`src/rtl/if_pkg.sv`:
```
// Shared constants and the IF/ID bundle type for the instruction fetch stage.
package if_pkg;

   localparam int IF_ADDR_W       = 7;
   localparam int IF_DATA_W       = 32;
   localparam int IF_RESET_PC     = 0;
   localparam int IF_FETCH_CNT_W  = 32;
   localparam int IF_SQUASH_CNT_W = 16;

   // Registered hand-off from fetch to decode.
   typedef struct packed {
      logic [IF_DATA_W-1:0] inst;
      logic [IF_ADDR_W-1:0] pc;
      logic                 valid;
   } if_id_bundle_t;

endpackage : if_pkg

```
`src/rtl/if_perf_counters.sv`:
```
// Saturating fetch/squash event counters for the fetch stage.
// Compiled only when IF_PERF_CNT_EN is defined.
`ifdef IF_PERF_CNT_EN
module if_perf_counters
   import if_pkg::*;
(
   input  logic                       clka,
   input  logic                       rsta,
   input  logic                       fetch_inc,
   input  logic                       squash_inc,
   output logic [IF_FETCH_CNT_W-1:0]  fetch_cnt_o,
   output logic [IF_SQUASH_CNT_W-1:0] squash_cnt_o
);

   always_ff @(posedge clka or posedge rsta) begin
      if (rsta) begin
         fetch_cnt_o  <= '0;
         squash_cnt_o <= '0;
      end else begin
         // Counters stick at all-ones rather than wrapping.
         if (fetch_inc && (fetch_cnt_o != '1))
            fetch_cnt_o <= fetch_cnt_o + IF_FETCH_CNT_W'(1);
         if (squash_inc && (squash_cnt_o != '1))
            squash_cnt_o <= squash_cnt_o + IF_SQUASH_CNT_W'(1);
      end
   end

endmodule : if_perf_counters
`endif

```
`src/rtl/instr_fetch_unit.sv`:
```
// Instruction fetch: owns the PC, drives the sync-read BRAM address and registers the IF/ID bundle.
// Defining IF_PERF_CNT_EN adds fetch_cnt_o / squash_cnt_o performance counters.
module instr_fetch_unit
   import if_pkg::*;
#(
   parameter int ADDR_W   = IF_ADDR_W,
   parameter int DATA_W   = IF_DATA_W,
   parameter int RESET_PC = IF_RESET_PC
) (
   input  logic              clka,
   input  logic              rsta,
   input  logic              stall_i,
   input  logic              redirect_valid_i,
   input  logic [ADDR_W-1:0] redirect_pc_i,
   output logic [ADDR_W-1:0] addra,
   input  logic [DATA_W-1:0] douta,
   output logic [DATA_W-1:0] inst_o,
   output logic [ADDR_W-1:0] pc_o,
   output logic              inst_valid_o
`ifdef IF_PERF_CNT_EN
   ,
   output logic [IF_FETCH_CNT_W-1:0]  fetch_cnt_o,
   output logic [IF_SQUASH_CNT_W-1:0] squash_cnt_o
`endif
);

   localparam logic [ADDR_W-1:0] RST_PC = ADDR_W'(RESET_PC);

   logic [ADDR_W-1:0] pc_q;
   logic [ADDR_W-1:0] pend_pc;
   logic              pend_valid;

   // While stalled the BRAM re-reads pend_pc, keeping douta aligned without a skid buffer.
   assign addra = stall_i ? pend_pc : pc_q;

   // NOTE: all state here uses non-blocking assignments so every register samples pre-edge values.
   always_ff @(posedge clka or posedge rsta) begin
      if (rsta) begin
         pc_q         <= RST_PC;
         pend_pc      <= RST_PC;
         pend_valid   <= 1'b0;
         inst_o       <= '0;
         pc_o         <= '0;
         inst_valid_o <= 1'b0;
      end else if (redirect_valid_i) begin
         // Squash both the in-flight read and the registered bundle; inst_o/pc_o just hold.
         pc_q         <= redirect_pc_i;
         pend_valid   <= 1'b0;
         inst_valid_o <= 1'b0;
      end else if (!stall_i) begin
         inst_o       <= douta;
         pc_o         <= pend_pc;
         inst_valid_o <= pend_valid;
         pend_pc      <= pc_q;
         pend_valid   <= 1'b1;
         pc_q         <= pc_q + ADDR_W'(1);
      end
   end

`ifdef IF_PERF_CNT_EN
   if_perf_counters u_perf (
      .clka         (clka),
      .rsta         (rsta),
      .fetch_inc    (!redirect_valid_i && !stall_i && pend_valid),
      .squash_inc   (redirect_valid_i && (pend_valid || inst_valid_o)),
      .fetch_cnt_o  (fetch_cnt_o),
      .squash_cnt_o (squash_cnt_o)
   );
`endif

endmodule : instr_fetch_unit

```
`config.mk`:
```
export PLATFORM = asap7
export DESIGN_NAME = instr_fetch_unit
export DESIGN_NICKNAME = d
export VERILOG_FILES = /design/src/rtl/if_pkg.sv /design/src/rtl/if_perf_counters.sv /design/src/rtl/instr_fetch_unit.sv
export SDC_FILE = /design/constraint.sdc
export NUM_CORES = 1
export LEC_CHECK = 0
export BUFFER_PORTS_ARGS = -buffer_cell BUFx4_ASAP7_75t_R
export CAP_MARGIN = 20
export CORE_MARGIN = 0.75
export CORE_UTILIZATION = 30
export CORNER = BC
export DETAILED_ROUTE_END_ITERATION = 6
export PLACE_DENSITY = 0.58
export SLEW_MARGIN = 20
export SYNTH_ARGS = -nofsm -noshare
export SYNTH_HDL_FRONTEND = slang
export SYNTH_SLANG_ARGS = --single-unit
```
`constraint.sdc`:
```
# times in ps, capacitances in fF
create_clock -name clka -period 195 [get_ports clka]
set_clock_uncertainty 10 [all_clocks]
set_input_delay 29.25 -clock clka [delete_from_list [all_inputs] [get_ports clka]]
set_output_delay 29.25 -clock clka [all_outputs]
set_load 2 [all_outputs]
```
==> run metrics, run 1 <==
worst endpoint required time=156 ps; core area=124.3 sq um; async set or reset register ratio after synthesis=100.0%; Yosys warning count=1; top cells by count, synth=DFFASRHQNx1 (55), OA21x2 (53), INVx1 (50), OR3x1 (34), NAND2x1 (24); Clk Latency, worst-skew pair=44 ps; Antenna Nets Post-Route=0; DRC viols=0; max_slew headroom=70.27%; vias in the first global route=2844; critical path peak fanout=4; die height=12.75 um; Avg Inst Size Synth=0.1460 sq um; vias per std cell=5.732; Peak VDD IR=5767 uV; number of buffers added on ports=89; io pins=90; Vias=2826; H-tree Lvls=2; die area=162.5 sq um; CTS tree=built; critical path type=flop to output pin; RSZ-0062 raised after global routing=false; CTS Buf Count=5; share of cells above drive strength 1=44.04%; fin crit period=189.0 ps; maxcap violations=0; Post-synth top flop=DFFASRHQNx1; Post-Synthesis Cell Area=37.97 sq um; Area growth syn-to-layout=39.25%; Routed WL per cell=1.550 um; status=complete, no violations; arrival time worst endpoint=150 ps; Worst Tran Pin Value=95.15 ps; Area contributors post-synth=DFFASRHQNx1 (55%), OA21x2 (14%), OR3x1 (7.8%); Non-Filler Instances=493; final setup fails=0; root buffer cell=BUFx4; Yosys cell types=24; period utilisation layout=96.92%; FF-to-FF path depth=3; Initial Utilization=30.53%; num rows=41; Fin. Hold Viols=0; Max Fclk=5291 MHz; largest net degree at the start of global routing=31; Yosys reg bits=55; gr usage total=6.001%; clock sinks=55; clk slew on worst S/H paths=22 ps; Seq/Total Area, Yosys=54.92%; total wire length=764 um; CTS max path bufs=2; global-route wire length before repair=1.277 mm; routability cong.=0.5136; Synth area leader=DFFASRHQNx1; Power per Cell Area=19270 nW/um^2; worst hold stages=2; Worst setup SP type=flop; Yosys top cell area share=54.92%; Nets=455; initial DRC count=66; crit path capture type=output pin; final hold slack=0.5458 ps; DP Cell Count=477; leakage=0.02683 uW; HP Class=input port to flop; gr ovfl total=0; Pre-antenna DRT Iters=2; Synth Instances=260; top-count cell post-synth=DFFASRHQNx1; Setup TNS=0 ps; Antenna Cells=0; die width=12.75 um; DP Wirelength=568.2 um; Final Max Slew Viols=0
==> through the flow <==
| stage | instance area [sq um] | utilization [%] | worst slack, ps | power [uW] |
|---|---|---|---|---|
| after floorplan | 40.33 | - | 27.05 | 690.4 |
| after detailed placement | 51.45 | 41.38 | 23.70 | 832.8 |
| after CTS | 52.50 | 42.23 | 0.9664 | 1025 |
| after global routing | 52.87 | 42.52 | 1.430 | 1057 |
| final | 52.87 | 42.52 | 6.010 | 1019 |
| after global placement | 51.45 | 41.38 | 24.85 | 831.3 |
==> what timing repair did <==
| item | CTS | global route |
|---|---|---|
| hold endpoints to repair | 4 | 2 |
| resized for setup | 0 | 2 |
| setup buffers | 2 | 3 |
| cloned | 0 | 0 |
| hold buffers | 4 | 1 |
| setup endpoints to repair | 2 | 2 |
==> layout by cell type (no fill, tap or decap) <==
cell type,netlist,final
OR5x1,2,2
BUFx6f,1,3
BUFx4,0,94
INVx2,0,2
XOR2x2,1,1
TIEHIx1,1,55
OA221x2,1,1
OA21x2,53,53
AND2x2,5,5
NOR3x1,1,1
XNOR2x2,2,2
OR4x1,1,1
AND3x1,1,1
AO31x2,1,1
OR2x2,1,1
AO22x1,1,1
NAND2x1,24,24
OAI21x1,2,2
NOR2x1,1,1
BUFx3,0,11
OA211x2,1,1
BUFx2,16,6
DFFASRHQNx1,55,55
OR3x1,34,34
AOI21x1,1,1
AO21x1,4,4
INVx1,50,48
==> worst max-delay path, cell delays in order (launching register included) <==
cell,delay [ps]
DFFASRHQNx1,45
BUFx3,18
INVx2,6
OA21x2,16
BUFx4,19
==> registers in the layout, indices dropped and copies added (netlist names) <==
name	flops
pend_valid	1
inst_valid_o	1
pend_pc	7
pc_q	7
pc_o	7
inst_o	32
==> layout make-up <==
type | instances | area [sq um]
Clock buffer | 6 | 0.5832
Sequential cell | 55 | 20.85
Timing Repair Buffer | 108 | 10.85
Tap cell | 82 | 2.391
Fill cell | 664 | 71.47
Multi-Input combinational cell | 137 | 13.57
Tie cell | 55 | 2.406
Inverter | 50 | 2.216
==> power breakdown <==
| part | total [uW] | switching [uW] | internal (uW) | leakage (uW) |
|---|---|---|---|---|
| registers | 468 | 29.2 | 439 | 0.00670 |
| logic | 360 | 154 | 206 | 0.0197 |
| clock network | 190 | 121 | 68.9 | 0.000424 |
==> final timing paths <==
path / startpoint / end / slack, ps
min: redirect_pc_i[6] / pc_q[6] / 0.5
min reg2reg: pend_valid / pend_valid / 30
max: pc_q[0] / addra[0] / 6
max reg2reg: pc_q[2] / pc_q[6] / 24
min in group asynchronous: rsta / inst_o[23] / 10
max in group asynchronous: rsta / pend_pc[4] / 107
==> metal layers <==
metal  track usage (%)  wire length (um)
M2               13.88               304
M3               11.53               351
M4               2.002                67
M5               2.220                40
M6                   0                 0
M7                   0                 0
==> kinds of logic (layout without fill, tap and decap cells) <==
family | after synthesis | after routing | share of synthesized area [%]
xor+xnor | 3 | 3 | 1.267
buf+inv | 67 | 164 | 9.217
flops | 55 | 55 | 54.92
compound gates | 64 | 64 | 17.97
other cells | 1 | 55 | 0.1152
simple gates | 70 | 70 | 16.51
Note: power is estimated with default switching activity, not from simulation.
==> run 2: changes to the inputs <==
--- a/config.mk
+++ b/config.mk
@@ -8,10 +8,10 @@
 export BUFFER_PORTS_ARGS = -buffer_cell BUFx4_ASAP7_75t_R
 export CAP_MARGIN = 20
 export CORE_MARGIN = 0.75
-export CORE_UTILIZATION = 30
+export CORE_UTILIZATION = 52
 export CORNER = BC
 export DETAILED_ROUTE_END_ITERATION = 6
-export PLACE_DENSITY = 0.58
+export PLACE_DENSITY = 0.86
 export SLEW_MARGIN = 20
 export SYNTH_ARGS = -nofsm -noshare
 export SYNTH_HDL_FRONTEND = slang
==> run metrics, run 2 (synthesized netlist as in run 1, its figures left out) <==
status=complete, no violations; die height=10.04 um; top layer in use=M5; leakage=0.02733 uW; HP Class=input port to flop; io pins=90; maxcap violations=0; Setup TNS=0 ps; die width=10.04 um; CTS tree=built; arrival time worst endpoint=153 ps; period utilisation layout=98.67%; critical path peak fanout=3; Power per Cell Area=19190 nW/um^2; CTS max path bufs=2; routed wl M4=80 um; Vias=2912; Max Fclk=5197 MHz; H-tree Lvls=2; Fin. Hold Viols=0; number of buffers added on ports=89; vias in the first global route=2769; routability cong.=0.5676; clk slew on worst S/H paths=35 ps; DP Wirelength=535.9 um; max reg flops=32; Antenna Cells=0; share of cells above drive strength 1=45.39%; Clk Latency, worst-skew pair=43 ps; Placed Instance Area=50.69 sq um; WL M3=386 um; core area=71.41 sq um; root buffer cell=BUFx2; initial DRC count=50; vias per std cell=6.004; critical path type=flop to output pin; fin crit period=192.4 ps; Area growth syn-to-layout=39.86%; DP Cell Count=455; gr ovfl total=0; Peak VDD IR=4773 uV; Worst setup SP type=flop; max_slew headroom=79.89%; Initial Utilization=53.16%; num rows=31; Pre-antenna DRT Iters=2; Antenna Nets Post-Route=0; Nets=466; final setup fails=0; clock sinks=55; total wire length=757 um; most common cell after layout, fill and taps aside=BUFx4; largest register by flop count=inst_o; CTS Buf Count=5; Place WS=18.88 ps; DRC viols=0; Worst Tran Pin Value=64.36 ps; Routed WL per cell=1.561 um; worst endpoint required time=156 ps; most frequent cells in the layout=BUFx4 (89), DFFASRHQNx1 (55), TIEHIx1 (55), OA21x2 (53), INVx1 (49); global-route wire length before repair=1.184 mm; M2 WL=251 um; gr usage total=9.117%; largest net degree at the start of global routing=47; Final Max Slew Viols=0; Non-Filler Instances=485; crit path capture type=output pin; die area=100.9 sq um; final core occ=74.36%; Design Area, Final=53.10 sq um; final setup margin=2.595 ps
run 2: layer usage:
| metal | up-vias | global-route usage, % |
|---|---|---|
| M7 | - | 0 |
| M6 | 0 | 0 |
| M4 | 58 | 2.738 |
| M3 | 213 | 19.60 |
| M5 | 0 | 3.666 |
| M1 | 1094 | - |
| M2 | 1547 | 18.52 |
run 2: critical path: stages (launching register included):
cell and delay (ps):
DFFASRHQNx1 58, NAND2x1 16, OA21x2 17, BUFx4 18
run 2: path summary, 6_finish.rpt:
check | startpoint | to | slack (ps) | cells past startpoint
setup reg to reg | pc_q[1] | pc_q[6] | 18 | 4
min in group asynchronous | rsta | inst_o[21] | 12 | 4
max in group asynchronous | rsta | inst_o[28] | 98 | 5
setup / recovery | pend_pc[4] | addra[4] | 3 | 3
hold reg to reg | pend_valid | pend_valid | 29 | 1
hold / removal | redirect_pc_i[1] | pc_q[1] | 2 | 3
run 2: what timing repair did:
action                                 in CTS  in global routing
endpoints found under the hold margin      13                  4
resized for setup                           0                  1
setup buffers                               2                 11
setup endpoints to repair                   2                  5
cloned                                      0                  0
hold buffers                                6                  4
run 2: layout make-up:
| cell class | instances | area, sq um |
|---|---|---|
| tie | 55 | 2.406 |
| clock inverter | 2 | 0.1604 |
| fill | 369 | 18.31 |
| multi-input combinational | 137 | 13.57 |
| sequential | 55 | 20.85 |
| tap | 62 | 1.808 |
| clock buffer | 5 | 0.3645 |
| timing repair buffer | 119 | 11.74 |
| inverter | 50 | 2.202 |
run 2: metrics by stage:
stage | total power, uW | hold WS, ps
6_report | 1019 | 2.071
5_1_grt | 1051 | 0.07318
4_1_cts | 1002 | 0.6869
3_5_place_dp | 829.6 | 30.35
3_3_place_gp | 825.5 | 29.43
2_1_floorplan | 690.4 | 21.55
run 2: power breakdown:
group | total (uW) | internal, uW | switching [uW]
logic | 377 | 218 | 159
clock network | 174 | 42.1 | 132
registers | 468 | 439 | 28.5
